File: config.mk
export PLATFORM = asap7
export DESIGN_NAME = lif_stream_driver
export DESIGN_NICKNAME = d
export VERILOG_FILES = /design/src/rtl/lif_pkg.sv /design/src/rtl/lif_byte_serializer.sv /design/src/rtl/lif_stream_driver.sv
export SDC_FILE = /design/constraint.sdc
export NUM_CORES = 1
export LEC_CHECK = 0
export BUFFER_PORTS_ARGS = -buffer_cell BUFx4_ASAP7_75t_R
export CORE_MARGIN = 0.75
export CORE_UTILIZATION = 50
export CORNER = TC
export CTS_BUF_LIST = BUFx8_ASAP7_75t_R BUFx16f_ASAP7_75t_R
export CTS_CLUSTER_SIZE = 20
export DETAILED_ROUTE_END_ITERATION = 16
export MAX_ROUTING_LAYER = M5
export PLACE_DENSITY = 0.75
export SETUP_SLACK_MARGIN = 50.0
export SLEW_MARGIN = 15
export SYNTH_ARGS = -nofsm -noshare
export SYNTH_HDL_FRONTEND = slang
export SYNTH_SLANG_ARGS = --single-unit
File: constraint.sdc
# times in ps, capacitances in fF
create_clock -name clk -period 727 [get_ports clk]
set_clock_uncertainty 15 [all_clocks]
set_input_delay 145.4 -clock clk [delete_from_list [all_inputs] [get_ports clk]]
set_output_delay 145.4 -clock clk [all_outputs]
set_load 0.5 [all_outputs]
File: src/rtl/lif_pkg.sv
// rtl/lif_pkg.sv - shared types and constants for the LIF neuron stream driver
// Purpose: FSM state encoding, derived vector sizes and neuron pin-bit positions.
// Ports: none (package).
package lif_pkg;

    typedef enum logic [2:0] {
        IDLE,
        LOAD_W,
        LOAD_I,
        RUN,
        RESULT
    } state_t;

    // Bit positions on the neuron's uio_in / uo_out pins
    localparam int SEL_W_BIT = 0;
    localparam int RUN_BIT   = 1;
    localparam int SPIKE_BIT = 0;

    // Synapse count of a neuron with an adder tree of the given depth
    function automatic int lif_inputs(input int n_stages);
        return 1 << n_stages;
    endfunction

    // Bytes needed to carry one weight or input vector
    function automatic int lif_nbytes(input int n_stages);
        return ((1 << n_stages) + 7) / 8;
    endfunction

endpackage

File: src/rtl/lif_byte_serializer.sv
// rtl/lif_byte_serializer.sv - MSB-first byte serializer for one weight/input vector
// Purpose: holds a vector and presents it one byte per cycle, most significant byte first.
// Ports:
//   clk, reset      clock, synchronous active-high reset
//   load, vec       capture a new vector (first byte visible next cycle)
//   advance         step to the next byte
//   clear           drop the vector so data reads zero
//   data            current byte (slice of the holding register)
//   last            current byte is the final one of the vector
module lif_byte_serializer
    import lif_pkg::*;
#(
    parameter int N_STAGES = 2,
    localparam int INPUTS  = lif_inputs(N_STAGES),
    localparam int NBYTES  = lif_nbytes(N_STAGES)
) (
    input  logic              clk,
    input  logic              reset,
    input  logic              load,
    input  logic [INPUTS-1:0] vec,
    input  logic              advance,
    input  logic              clear,
    output logic [7:0]        data,
    output logic              last
);

    localparam int         PW       = NBYTES * 8;
    localparam logic [7:0] LAST_IDX = 8'(NBYTES - 1);

    logic [PW-1:0] sreg;
    logic [7:0]    idx;

    // Vectors narrower than a byte are zero-extended so they land in the low bits
    always_ff @(posedge clk) begin
        if (reset || clear) begin
            sreg <= '0;
            idx  <= '0;
        end else if (load) begin
            sreg <= PW'(vec);
            idx  <= '0;
        end else if (advance) begin
            sreg <= sreg << 8;
            idx  <= idx + 8'd1;
        end
    end

    assign data = sreg[PW-1 -: 8];
    assign last = (idx == LAST_IDX);

endmodule

File: src/rtl/lif_stream_driver.sv
// rtl/lif_stream_driver.sv - host-side load/run initiator for the byte-serial LIF neuron
// Purpose: takes a job, loads weights then inputs over the byte bus, runs the neuron
//          for the requested cycles and returns spike count and first-spike index.
// Ports:
//   clk, reset                       clock, synchronous active-high reset
//   job_valid/job_ready              job handshake
//   job_weights, job_inputs          weight bits (1=+1, 0=-1), input spike bits
//   job_cycles                       run length in cycles
//   drv_data, drv_sel_w, drv_run     neuron ui_in bus, uio_in[0], uio_in[1]
//   spike_in                         neuron uo_out[0]
//   res_valid/res_ready              result handshake
//   res_count, res_first, res_fired  spike count, first spike run index, any spike seen
module lif_stream_driver
    import lif_pkg::*;
#(
    parameter int N_STAGES = 2,
    localparam int INPUTS  = lif_inputs(N_STAGES)
) (
    input  logic              clk,
    input  logic              reset,
    input  logic              job_valid,
    output logic              job_ready,
    input  logic [INPUTS-1:0] job_weights,
    input  logic [INPUTS-1:0] job_inputs,
    input  logic [7:0]        job_cycles,
    output logic [7:0]        drv_data,
    output logic              drv_sel_w,
    output logic              drv_run,
    input  logic              spike_in,
    output logic              res_valid,
    input  logic              res_ready,
    output logic [7:0]        res_count,
    output logic [7:0]        res_first,
    output logic              res_fired
);

    state_t            state;
    logic [INPUTS-1:0] inputs_q;
    logic [7:0]        cycles_q;
    logic [7:0]        run_idx;

    logic              ser_load;
    logic              ser_advance;
    logic              ser_clear;
    logic [INPUTS-1:0] ser_vec;
    logic              ser_last;

    // drv_data is taken straight from the serializer register, which is zero
    // whenever no vector is being shifted out (idle, run, result).
    lif_byte_serializer #(.N_STAGES(N_STAGES)) u_ser (
        .clk     (clk),
        .reset   (reset),
        .load    (ser_load),
        .vec     (ser_vec),
        .advance (ser_advance),
        .clear   (ser_clear),
        .data    (drv_data),
        .last    (ser_last)
    );

    // Weights are loaded on job accept, inputs on the last weight byte, and the
    // register is cleared on the last input byte so the bus reads zero in RUN.
    always_comb begin
        ser_load    = 1'b0;
        ser_advance = 1'b0;
        ser_clear   = 1'b0;
        ser_vec     = inputs_q;
        case (state)
            IDLE: begin
                if (job_valid && job_ready) begin
                    ser_load = 1'b1;
                    ser_vec  = job_weights;
                end
            end
            LOAD_W: begin
                if (ser_last) ser_load    = 1'b1;
                else          ser_advance = 1'b1;
            end
            LOAD_I: begin
                if (ser_last) ser_clear   = 1'b1;
                else          ser_advance = 1'b1;
            end
            default: ;
        endcase
    end

    always_ff @(posedge clk) begin
        if (reset) begin
            state     <= IDLE;
            job_ready <= 1'b1;
            drv_sel_w <= 1'b0;
            drv_run   <= 1'b0;
            res_valid <= 1'b0;
            res_count <= '0;
            res_first <= '0;
            res_fired <= 1'b0;
            inputs_q  <= '0;
            cycles_q  <= '0;
            run_idx   <= '0;
        end else begin
            case (state)
                IDLE: begin
                    if (job_valid && job_ready) begin
                        inputs_q  <= job_inputs;
                        cycles_q  <= job_cycles;
                        res_count <= '0;
                        res_first <= '0;
                        res_fired <= 1'b0;
                        job_ready <= 1'b0;
                        drv_sel_w <= 1'b1;
                        state     <= LOAD_W;
                    end
                end
                LOAD_W: begin
                    if (ser_last) begin
                        drv_sel_w <= 1'b0;
                        state     <= LOAD_I;
                    end
                end
                LOAD_I: begin
                    if (ser_last) begin
                        if (cycles_q == 8'd0) begin
                            res_valid <= 1'b1;
                            state     <= RESULT;
                        end else begin
                            drv_run <= 1'b1;
                            run_idx <= '0;
                            state   <= RUN;
                        end
                    end
                end
                RUN: begin
                    // run_idx is the index of the cycle whose spike is sampled now
                    if (spike_in) begin
                        res_count <= res_count + 8'd1;
                        if (!res_fired) begin
                            res_fired <= 1'b1;
                            res_first <= run_idx;
                        end
                    end
                    run_idx <= run_idx + 8'd1;
                    if (run_idx == cycles_q - 8'd1) begin
                        drv_run   <= 1'b0;
                        res_valid <= 1'b1;
                        state     <= RESULT;
                    end
                end
                RESULT: begin
                    if (res_ready) begin
                        res_valid <= 1'b0;
                        job_ready <= 1'b1;
                        state     <= IDLE;
                    end
                end
                default: begin
                    state     <= IDLE;
                    job_ready <= 1'b1;
                    drv_sel_w <= 1'b0;
                    drv_run   <= 1'b0;
                    res_valid <= 1'b0;
                end
            endcase
        end
    end

endmodule

# After elaboration in Yosys (flattened, before gate mapping)
# Cells that the tools add are included.
dict set report op_classes {
  n_mux 43
  n_reduce_logical 23
  add_sub_neg 4
  n_eq_ne 14
  bitwise 4
}
# cell n
set ops {}
lappend ops {{$mux W8} 6}
lappend ops {{$pmux W8 S2} 3}
lappend ops {{$add A8 B1 Y8 const B} 3}
lappend ops {{$mux W3} 6}
lappend ops {{$ne A2 B2 Y1 const B} 9}
lappend ops {{$mux W1} 17}
lappend ops {{$logic_not A8 Y1} 2}
lappend ops {{$mux W4} 4}
lappend ops {{$pmux W3 S5} 1}
lappend ops {{$reduce_and A3 Y1} 4}
lappend ops {{$reduce_and A5 Y1} 2}
lappend ops {{$pmux W1 S3} 3}
lappend ops {{$reduce_or A3 Y1} 3}
lappend ops {{$eq A8 B8 Y1} 1}
lappend ops {{$reduce_and A4 Y1} 2}
lappend ops {{$sub A8 B1 Y8 const B} 1}
lappend ops {{$eq A3 B2 Y1 const B} 2}
lappend ops {{$reduce_bool A2 Y1} 3}
lappend ops {{$reduce_or A2 Y1} 3}
lappend ops {{$not A1 Y1} 4}
lappend ops {{$pmux W1 S2} 2}
lappend ops {{$pmux W1 S4} 1}
lappend ops {{$eq A3 B1 Y1 const B} 1}
lappend ops {{$eq A3 B3 Y1 const B} 1}
lappend ops {{other kinds (4)} 4}
dict set report totals {
  in_bits 21
  out_inout_bits 29
  ff_bits 56
  elab_cells 101
}

# Longest topological paths before layout
# Gate-level depths: netlist of the first run.
dict set report depth {
  depth_word 5
  ltp_mapped 9
  depth_no_buf 7
}

# By module
# Synthesis of the first run repeated with hierarchy kept, for this count alone.
dict set report unflattened {
  cells_unflattened 325
  area_unflattened_um2 41.932
}
# mod seq_area_each_um2 cells_each n_inst area_each_um2
set modules_own_cells {}
lappend modules_own_cells {lif_stream_driver 12.830 261 1 33.665}
lappend modules_own_cells {lif_byte_serializer 3.499 64 1 8.267}

# Worst setup path after synthesis of the first run
# Ideal clock, no wire load.
dict set report synth_timing {
  kind {input to register}
  from {input port spike_in}
  to {register res_count[7]}
  t_arrival_ps 349.9
  required_ps 694.2
  path_buffers 1
  setup_time_ps 17.8
  cell_stages 8
  slack_ps 344.3
  path_cell_list {INVx1 -> OR4x1 -> BUFx2 -> OR3x1 -> OR3x1 -> INVx1 -> AND3x1 -> OA21x2}
}
dict set report synth_via {
  elab_chain_cells 2
}
# element line_no
set synth_lines {}
lappend synth_lines {{start: declaration} lif_stream_driver.sv:29} ;# input logic spike_in,
lappend synth_lines {{$ne A2 B2 Y1 (no source line)} --}
lappend synth_lines {{$reduce_and A3 Y1 (no source line)} --}
lappend synth_lines {{end signal: assignment} lif_stream_driver.sv:135} ;# res_count <= res_count + 8'd1;
lappend synth_lines {{end: declaration} lif_stream_driver.sv:32} ;# output logic [7:0] res_count,
# No other way between the ends.
# A chain may end at the register's enable or synchronous reset.

# Worst setup path after layout of the first run
# Ends and elaborated chain as after synthesis.

==> impl_results.md, run 1 <==
- Run status: completed
- Source-to-sink clock delay at the later pin of the worst-skew pair: 50 ps
- RSZ-0062 raised after global routing: no
- Detailed router's first-iteration violation count: 113
- Predominant post-synthesis flop cell: DFFHQNx1
- Routed len/inst: 1.608 um
- Layout overhead on the synthesized area: 13.71%
- Mapped Cells: 347
- Max-capacitance violation count: 0
- R2R Path Start: state[0]
- Root Buffer: BUFx8
- Setup crit end kind: flop
- Maximum fanout count along the critical path: 17
- Crit share post-route: 53.38%
- Total global routing track utilization: 10.51%
- Ratio of cells with drive above 1 in the final layout: 35.43%
- Yosys synthesis warning count: 1
- Kind of cell adding the most delay to the critical path: simple AND/OR/NAND/NOR gates
- Share of power burned in combinational logic: 42.8%
- Net switching power: 107.9 uW
- Min cycle time layout: 388.1 ps
- Setup violation total in the final timing report: 0
- Number of buffers inserted by hold repair at cts: 0
- Vias in the first global route: 2,823
- Worst max-slew margin expressed relative to the limit: 33.00%
- Clock-pin slew on the worst setup and hold paths: 19 ps
- Mean number of vias per cell: 6.579
- Number of gates resized after CTS: 0
- Library cell contributing the largest single delay on the critical path: OR4x1
- Critical path buffer and inverter count: 3
- Fin. max-slew vios: 0
- Number of top-level pins: 50
- Setup CP Type: in2reg
- Die outline height: 10.82 um
- Post-DP HPWL: 539.8 um
- Setup TNS Final: 0 ps
- HP Class: reg2reg
- Multi-input combinational cell area: 23.46 um^2
- Number of failing hold endpoints at the final stage: 0
- List of cells traversed by the critical path: BUFx4, INVx1, OR4x1, OR3x1, OR3x1, INVx1, AND3x1, OA21x2
- Synthesized area per cell: 0.1250 um^2
- Total DRC errors in the routed layout: 0
- Number of detailed-routing iterations run before antenna repair: 3
- Number of buffers added by the clock tree synthesis step: 5
- Clk pwr share: 16.3%
- Initial Utilization: 50.89%
- Hold WS: 50.49 ps
- Net switching fraction of the power: 33.91%
- Portion of the post-synthesis area used by sequential elements: 37.63%
- Die extent in x: 10.82 um
- Clock tree from TritonCTS: done
- Cell Rows: 34
- P_leak: 46.72 nW
- Portion of synthesized cell area occupied by the leading cell type: 37.63%
- H-tree depth: 2
- Arrival @ worst endpoint: 411 ps
- Antenna-violating nets left: 0
- Pwr per Cell Area: 6451 mW/mm^2
- Leading cell types by count after synthesis: 56 x DFFHQNx1, 40 x INVx1, 33 x OR3x1
- Global route total overflow: 0
- Die footprint: 117.0 um^2
- Top post-synthesis cells by area: DFFHQNx1 38%, OR3x1 6.7%, NAND2x1 6.3%, OA211x2 5.9%, AOI21x1 4.3%
- Drt total wl: 722 um
- Peak Freq: 2.577 GHz
- Layout filler cell count: 460
- Cell area after synthesis: 43.39 um^2
- Reg area: 16.33 um^2
- PortBufs: 45
- Cell type with the highest aggregate area in the netlist: DFFHQNx1
- Share of flip-flops with an asynchronous set or reset after synthesis: 0%
- Pin count of the biggest net entering global routing: 28
- Total number of vias: 2,954
- Critical path launch point type: input pin
- Synth Register Bits: 56
- Longest Clk Path Bufs: 2
- Total internal power: 210.3 uW
- RD Place Congestion: 0.5901
- Number of setup buffers added after CTS: 0
- Sequential share of power: 40.8%
- Total inserted antenna cells: 0
- Launch instance of the worst min-delay path: res_first[0]
- Layout net count: 402
- Clock sink total: 56
- Global-route wire length before repair: 1.226 mm
- CP startpoint: spike_in
- Number of distinct library cells after synthesis: 33
- Worst-case vdd ir drop: 0.001808 V
- Floorplan core area: 85.26 um^2
- Library cell with the highest instance count after synthesis: DFFHQNx1
- Worst slew pin tran: 214.4 ps
- WP data required: 750 ps
- Pwr Total: 318.3 uW
- Crit path largest cell delay: 79 ps
-- metal layers --
layer,global-route usage [%],wire [um],up-vias
M7,-,0,-
M6,-,0,0
M5,2.003,20,0
M4,2.497,54,33
M3,15.30,340,124
M2,19.60,306,1565
M1,-,-,1232
-- state kept, by name (all words and copies together) (netlist names), 3 cells and up --
signal and cells:
run_idx 8, u_ser.idx 8, u_ser.data 4, cycles_q 8, state 3, inputs_q 4
res_first 8, res_count 8
-- worst register-to-register path, delay by kind of cell (launching register included) --
family           cells  stage delay (ps)
AO/OA/AOI/OAI        2               65
AND/OR/NAND/NOR      3              202
flip-flops           1               90
-- worst paths after layout --
kind | slack (ps) | to | cells after the start
setup / recovery | 339 | res_count[7] | 8
hold / removal | 50 | res_first[0] | 2
setup reg to reg | 343 | res_count[4] | 5
hold reg to reg | 50 | res_first[0] | 2
-- cell usage in the layout (no fill, tap or decap), types with 5 or more instances in the layout --
master | netlist | final
INVx1 | 40 | 41
AOI21x1 | 16 | 16
XNOR2x2 | 6 | 6
XOR2x2 | 9 | 9
NOR2x1 | 13 | 13
NAND2x1 | 31 | 31
AO21x1 | 12 | 12
AND2x2 | 13 | 13
AND4x1 | 5 | 5
OA21x2 | 18 | 18
OR2x2 | 9 | 9
BUFx8 | 0 | 5
OR3x1 | 33 | 33
AND3x1 | 19 | 19
BUFx4 | 0 | 45
DFFHQNx1 | 56 | 56
OA211x2 | 22 | 22
-- metrics by stage --
step                      instance area, um^2  utilization [%]  std cells  setup WS (ps)
final                                   49.34            57.87        449          339.0
after CTS                               49.34            57.87        449          338.4
after floorplan                         43.52                -        350          344.3
after global placement                  48.36            56.72        442          285.4
after global routing                    49.34            57.87        449          326.7
after detailed placement                48.36            56.72        442          280.3
-- power groups by stage --
| stage | logic [mW] | registers, mW | clock network, mW |
|---|---|---|---|
| 2_1_floorplan | 0.128 | 0.128 | 0 |
| 3_5_place_dp | 0.136 | 0.134 | 0 |
| 6_report | 0.136 | 0.130 | 0.0520 |
| 5_1_grt | 0.144 | 0.131 | 0.0550 |
| 3_3_place_gp | 0.135 | 0.134 | 0 |
| 4_1_cts | 0.136 | 0.130 | 0.0526 |
-- final cells by class --
class | instances | share of cell area, %
Inverter | 41 | 3.694
Clock inverter | 2 | 0.2069
Sequential cell | 56 | 33.10
Tie cell | 4 | 0.3546
Multi-Input combinational cell | 228 | 47.55
Tap cell | 68 | 4.019
Timing Repair Buffer | 45 | 9.309
Clock buffer | 5 | 1.773
-- logic make-up after synthesis --
kind of cell | share of synthesized area (%)
other | 0.1008
XOR/XNOR | 5.544
buffers and inverters | 8.199
flip-flops | 37.63
AND/OR/NAND/NOR | 28.43
AO/OA/AOI/OAI | 20.09
No activity file was read; power rests on OpenSTA's default activity.
==> run 2, diff against run 1 <==
- PLACE_DENSITY: 0.75 -> 0.77
- clock period: 727 -> 330 ps (I/O delays scaled with it)
==> impl_results.md, run 2 (synthesis gave the netlist of run 1 again) <==
- Layout overhead on the synthesized area: 31.99%
- Worst setup slack before clock tree synthesis: 7.023 ps (-273.3 ps)
- Worst Reg2Reg Path Length in Cells: 7 (+2)
- Peak Freq: 3.193 GHz
- Setup WS post-layout: 16.77 ps (-322.2 ps)
- Initial Utilization: 50.89% (unchanged)
- Root Buffer: BUFx8
- Commonest cells after routing, fill and taps aside: 56 x BUFx3, 54 x DFFHQNx1, 45 x BUFx4, 39 x INVx1, 33 x OR3x1
- Number of buffers inserted by hold repair at cts: 0 (unchanged)
- Longest Clk Path Bufs: 2 (unchanged)
- Detailed router's first-iteration violation count: 97 (-14%)
- Routed len/inst: 1.651 um (+2.7%)
- # placed instances: 476 (+7.7%)
- Global route total overflow: 0 (unchanged)
- Number of failing hold endpoints at the final stage: 0 (unchanged)
- Total M3 wirelength after detailed routing: 434 um (+28%)
- Setup TNS Final: 0 ps (unchanged)
- Pwr Total: 849.1 uW (+170%)
- Total DRC errors in the routed layout: 0 (unchanged)
- Crit share post-route: 94.92%
- P_leak: 61.60 nW (+32%)
- Mean number of vias per cell: 6.466 (-1.7%)
- Cell Rows: 34 (unchanged)
- RSZ-0062 raised after global routing: yes
- Post-DP HPWL: 597.1 um (+11%)
- Total global routing track utilization: 11.95% (+1.4 points)
- Total number of vias: 3,356 (+14%)
- Critical path's most frequent cell: OA211x2
- HP Class: in2reg
- Clock sink total: 56 (unchanged)
- Total inserted antenna cells: 0 (unchanged)
- Clock tree from TritonCTS: done
- Drt total wl: 857 um (+19%)
- Worst max-slew margin expressed relative to the limit: 73.01% (+40 points)
- Floorplan core area: 85.26 um^2 (unchanged)
- Maximum fanout count along the critical path: 5 (-12)
- H-tree depth: 2 (unchanged)
- PortBufs: 45 (unchanged)
- Source-to-sink clock delay at the later pin of the worst-skew pair: 51 ps (about the same)
- Die extent in x: 10.82 um (unchanged)
- Run status: completed
- Setup crit end kind: flop
- Most common cell after layout, fill and taps aside: BUFx3
- Vias in the first global route: 3,117 (+10%)
- Clock-pin slew on the worst setup and hold paths: 21 ps (+2 ps)
- Setup CP Type: reg2reg
- Die footprint: 117.0 um^2 (unchanged)
- Arrival @ worst endpoint: 335 ps (-76 ps)
- Fin. max-slew vios: 0 (unchanged)
- Critical path launch point type: flop
- Post-route insts no fill: 519 (+16%)
- Hold WS: 22.74 ps (-27.74 ps)
- Hold depth: 2 (unchanged)
- Reg-to-reg setup timing slack: 17 ps (-327 ps)
- RD Place Congestion: 0.6463 (+9.5%)
- Routed length on M2: 323 um (+5.6%)
- Crit path largest cell delay: 82 ps (+3 ps)
- Critical path buffer and inverter count: 1 (-2)
- R2R Path Start: state[2]
- WP data required: 351 ps (-398 ps)
- Die outline height: 10.82 um (unchanged)
- Worst-case vdd ir drop: 0.004866 V (+170%)
- Worst slew pin tran: 86.37 ps (-128.0 ps)
- M4 routed wirelength: 70 um (+30%)
- Setup violation total in the final timing report: 0 (unchanged)
- Number of buffers added by the clock tree synthesis step: 5 (unchanged)
- Antenna-violating nets left: 0 (unchanged)
- Library cell contributing the largest single delay on the critical path: DFFHQNx2
- List of cells traversed by the critical path: BUFx6f, OR3x1, OA211x2, AND2x4, AO31x2, OA211x2, AOI211x1
- Layout net count: 471 (+17%)
- Max-capacitance violation count: 0 (unchanged)
- Kind of cell adding the most delay to the critical path: compound AO/OA/AOI/OAI gates
- Global-route wire length before repair: 1.370 mm (+12%)
- Pwr per Cell Area: 14,830 mW/mm^2 (+130%)
- Min cycle time layout: 313.2 ps
- Pin count of the biggest net entering global routing: 21 (-25%)
- Ratio of cells with drive above 1 in the final layout: 48.78% (+13 points)
- Launch instance of the worst min-delay path: reset
- Number of top-level pins: 50 (unchanged)
- Number of detailed-routing iterations run before antenna repair: 4 (+1)
- Hold worst-path end: drv_sel_w
- Critical R2R Capture: state[0]
## run 2: cell types whose count changed in the layout (fill, tap and decap cells not counted), sizes merged
cell  before  now
BUF       50  120
## run 2: worst max path at each step
stage / startpoint / end / slack [ps] / depth (start not counted)
after floorplan: cycles_q[1] / run_idx[6] / 7 / 8
after global placement: state[1] / u_ser.idx[7] / 13 / 7
after detailed placement: state[1] / u_ser.idx[7] / 7 / 7
after CTS: u_ser.idx[6] / run_idx[4] / 21 / 7
after global routing: state[2] / state[0] / 12 / 7
final: state[2] / state[0] / 17 / 7
## run 2: final cells by class
cell class	instances	area, um^2
Inverter	41	1.852
Clock buffer	6	1.050
Timing Repair Buffer	114	11.31
Clock inverter	2	0.1166
Multi-Input combinational cell	228	24.42
Tie cell	4	0.1750
Fill cell	417	27.99
Tap cell	68	1.983
Sequential cell	56	16.36
## run 2: worst register-to-register path, stage delays in order, from the launching register on
cell and delay (ps):
DFFHQNx2 82, BUFx6f 29, OR3x1 32, OA211x2 42
AND2x4 23, AO31x2 25, OA211x2 37, AOI211x1 15
## run 2: metrics by stage
stage               instance area (um^2)  utilization (%)
CTS                                55.37            64.95
global placement                   51.74            60.69
global route                       57.27            67.17
detailed placement                 51.74            60.69
floorplan                          43.96                -
finish                             57.27            67.17
## run 2: metal layers
layer	GRT usage, %	part of all wire, %
M5	2.893	3.3
M2	20.89	38
M6	-	0
M3	18.72	51
M7	-	0
M4	2.069	8.2
## run 2: power by group
| group | internal, mW | total (mW) | leakage [nW] | switching (mW) |
|---|---|---|---|---|
| clock | 0.0637 | 0.129 | 1.53 | 0.0652 |
| combinational | 0.251 | 0.445 | 47.6 | 0.194 |
| sequential | 0.252 | 0.275 | 12.5 | 0.0229 |
## run 2: timing repair
action / 4_1_cts / 5_1_grt
setup buffers: 18 / 15
pin swaps: 19 / 27
cloned: 2 / 0
endpoints found under the setup margin: 43 / 53
gates resized for setup: 17 / 10
==> run 3, diff against run 2 <==
- CORE_ASPECT_RATIO: default -> 1.75
==> impl_results.md, run 3 (synthesis gave the netlist of run 1 again) <==
- Run status: completed
- Worst max-slew margin expressed relative to the limit: 73.51% (+0.50 points)
- Clock-pin slew on the worst setup and hold paths: 20 ps (about the same)
- Maximum fanout count along the critical path: 4 (-1)
- Library cell contributing the largest single delay on the critical path: DFFHQNx1
- CP startpoint: state[1]
- Net switching power: 281.2 uW (-0.15%)
- End point of the critical path: u_ser.idx[7]
- Critical path's most frequent cell: OR3x1
- Critical path launch point type: flop
- PortBufs: 45 (unchanged)
- Total M3 wirelength after detailed routing: 492 um (+13%)
- Commonest cells after routing, fill and taps aside: 56 x DFFHQNx1, 51 x BUFx3, 45 x BUFx4, 38 x INVx1, 33 x OR3x1
- Critical path buffer and inverter count: 1 (unchanged)
- Number of buffers added by the clock tree synthesis step: 5 (unchanged)
- P_leak: 59.31 nW (-3.7%)
- Fin. max-slew vios: 0 (unchanged)
- Antenna-violating nets left: 0 (unchanged)
- Sequential share of power: 32.9% (+0.5 points)
- Clock tree from TritonCTS: done
- RSZ-0062 raised after global routing: yes
- Drt total wl: 840 um (-2.0%)
- H-tree depth: 2 (unchanged)
- Pwr per Cell Area: 14,580 mW/mm^2 (-1.7%)
- R2R Path Start: state[1]
- Total global routing track utilization: 11.77% (-0.19 points)
- Mean number of vias per cell: 6.132 (-5.2%)
- Die extent in x: 8.541 um (-21%)
- Net switching fraction of the power: 33.96% (+0.79 points)
- Longest Clk Path Bufs: 2 (unchanged)
- Post-DP HPWL: 655.1 um (+9.7%)
- Number of buffers inserted by hold repair at cts: 0 (unchanged)
- Number of detailed-routing iterations run before antenna repair: 4 (unchanged)
- Worst slew pin tran: 84.78 ps (-1.592 ps)
- Share of power burned in combinational logic: 52.3% (about the same)
- Worst-case vdd ir drop: 0.004676 V (-3.9%)
- Number of failing hold endpoints at the final stage: 0 (unchanged)
- Total internal power: 546.9 uW (-3.6%)
- Die footprint: 118.1 um^2 (+0.93%)
- M4 routed wirelength: 45 um (-36%)
- Die outline height: 13.82 um (+28%)
- Global-route wire length before repair: 1.365 mm (-0.36%)
- Routed len/inst: 1.579 um (-4.4%)
- Kind of cell adding the most delay to the critical path: simple AND/OR/NAND/NOR gates
- Max-capacitance violation count: 0 (unchanged)
- Layout overhead on the synthesized area: 30.91%
- Routed length on M2: 268 um (-17%)
- Worst Reg2Reg Path Length in Cells: 7 (unchanged)
- Worst setup slack before clock tree synthesis: 9.835 ps (+2.812 ps)
- Setup violation total in the final timing report: 0 (unchanged)
- Floorplan core area: 85.29 um^2 (about the same)
- Root Buffer: BUFx8
- Ratio of cells with drive above 1 in the final layout: 47.51% (-1.3 points)
- Total DRC errors in the routed layout: 0 (unchanged)
- Total number of vias: 3,262 (-2.8%)
- Crit share post-route: 95.51% (+0.59 points)
- Cell Rows: 45 (+32%)
- Layout net count: 462 (-1.9%)
- Clk pwr share: 14.8% (-0.4 points)
- Setup crit end kind: flop
- HP Class: in2reg
- Setup TNS Final: 0 ps (unchanged)
- RD Place Congestion: 0.5821 (-9.9%)
- Total inserted antenna cells: 0 (unchanged)
- Source-to-sink clock delay at the later pin of the worst-skew pair: 51 ps (about the same)
- Critical R2R Capture: u_ser.idx[7]
- Crit path largest cell delay: 66 ps (-16 ps)
- Arrival @ worst endpoint: 339 ps (+5 ps)
- WP data required: 354 ps (+3 ps)
- Clock sink total: 56 (unchanged)
- Min cycle time layout: 315.2 ps (+1.952 ps)
- Setup WS post-layout: 14.81 ps (-1.952 ps)
- Setup CP Type: reg2reg
- Detailed router's first-iteration violation count: 60 (-38%)
- Cell depth of the worst setup path: 7 (unchanged)
- List of cells traversed by the critical path: BUFx3, OR3x1, AO21x2, OR5x1, OR3x1, XOR2x2, AND2x4
- Peak Freq: 3.173 GHz (-0.62%)
- Pin count of the biggest net entering global routing: 21 (unchanged)
- Initial Utilization: 50.87% (about the same)
- Vias in the first global route: 3,130 (+0.42%)
- Reg-to-reg setup timing slack: 15 ps (-2 ps)
- Global route total overflow: 0 (unchanged)
- Pwr Total: 828.2 uW (-2.5%)
- Most common cell after layout, fill and taps aside: DFFHQNx1
- Number of top-level pins: 50 (unchanged)
-- run 3: cell count changes in the layout (fill, tap and decap cells not counted), sizes merged --
| cell | previous run | this run |
|---|---|---|
| BUF | 120 | 110 |
| INV | 43 | 44 |
-- run 3: cell type report --
| type | instances | area, um^2 |
|---|---|---|
| timing repair buffer | 105 | 10.29 |
| sequential | 56 | 16.33 |
| clock buffer | 5 | 0.8748 |
| clock inverter | 3 | 0.2187 |
| inverter | 41 | 1.895 |
| tap | 90 | 2.624 |
| fill | 467 | 28.49 |
| multi-input combinational | 228 | 24.39 |
| tie | 4 | 0.1750 |
-- run 3: how the worst min path moves through the flow --
| stage | startpoint | endpoint | slack, ps | cells past startpoint |
|---|---|---|---|---|
| floorplan | res_first[1] | res_first[1] | 48 | 2 |
| global placement | res_first[3] | res_first[3] | 50 | 2 |
| detailed placement | res_first[2] | res_first[2] | 50 | 2 |
| CTS | reset | state[2] | 21 | 2 |
| global route | reset | state[2] | 21 | 2 |
| finish | reset | state[2] | 22 | 2 |
-- run 3: worst reg2reg max path, stage by stage (launching register included) --
cell	delay (ps)
DFFHQNx1	66
BUFx3	30
OR3x1	32
AO21x2	29
OR5x1	44
OR3x1	35
XOR2x2	36
AND2x4	18
-- run 3: power groups by stage --
stage               Clock [mW]  Sequential [mW]  Combinational, mW
global route             0.130            0.274              0.451
detailed placement           0            0.281              0.364
floorplan                    0            0.284              0.293
finish                   0.123            0.273              0.433
CTS                      0.124            0.273              0.387
global placement             0            0.281              0.361
-- run 3: repair_timing --
action                     in CTS  in global routing
setup buffers                  10                 13
pin swaps                      20                 31
resized for setup               8                 15
setup endpoints to repair      33                 38
gates cloned                    0                  1
-- run 3: metrics by stage --
step	instances	util, %	hold WS [ps]	area, um^2
2_1_floorplan	350	-	48.50	43.96
3_3_place_gp	500	61.56	49.87	52.50
3_5_place_dp	500	61.56	49.83	52.50
4_1_cts	518	64.29	21.47	54.84
5_1_grt	532	66.60	21.49	56.80
6_report	532	66.60	21.55	56.80
-- run 3: metal layers --
metal	share of wire, %	GRT usage (%)
M5	4.0	3.205
M4	5.4	1.761
M3	59	21.66
M2	32	16.27
M7	0	-
M6	0	-
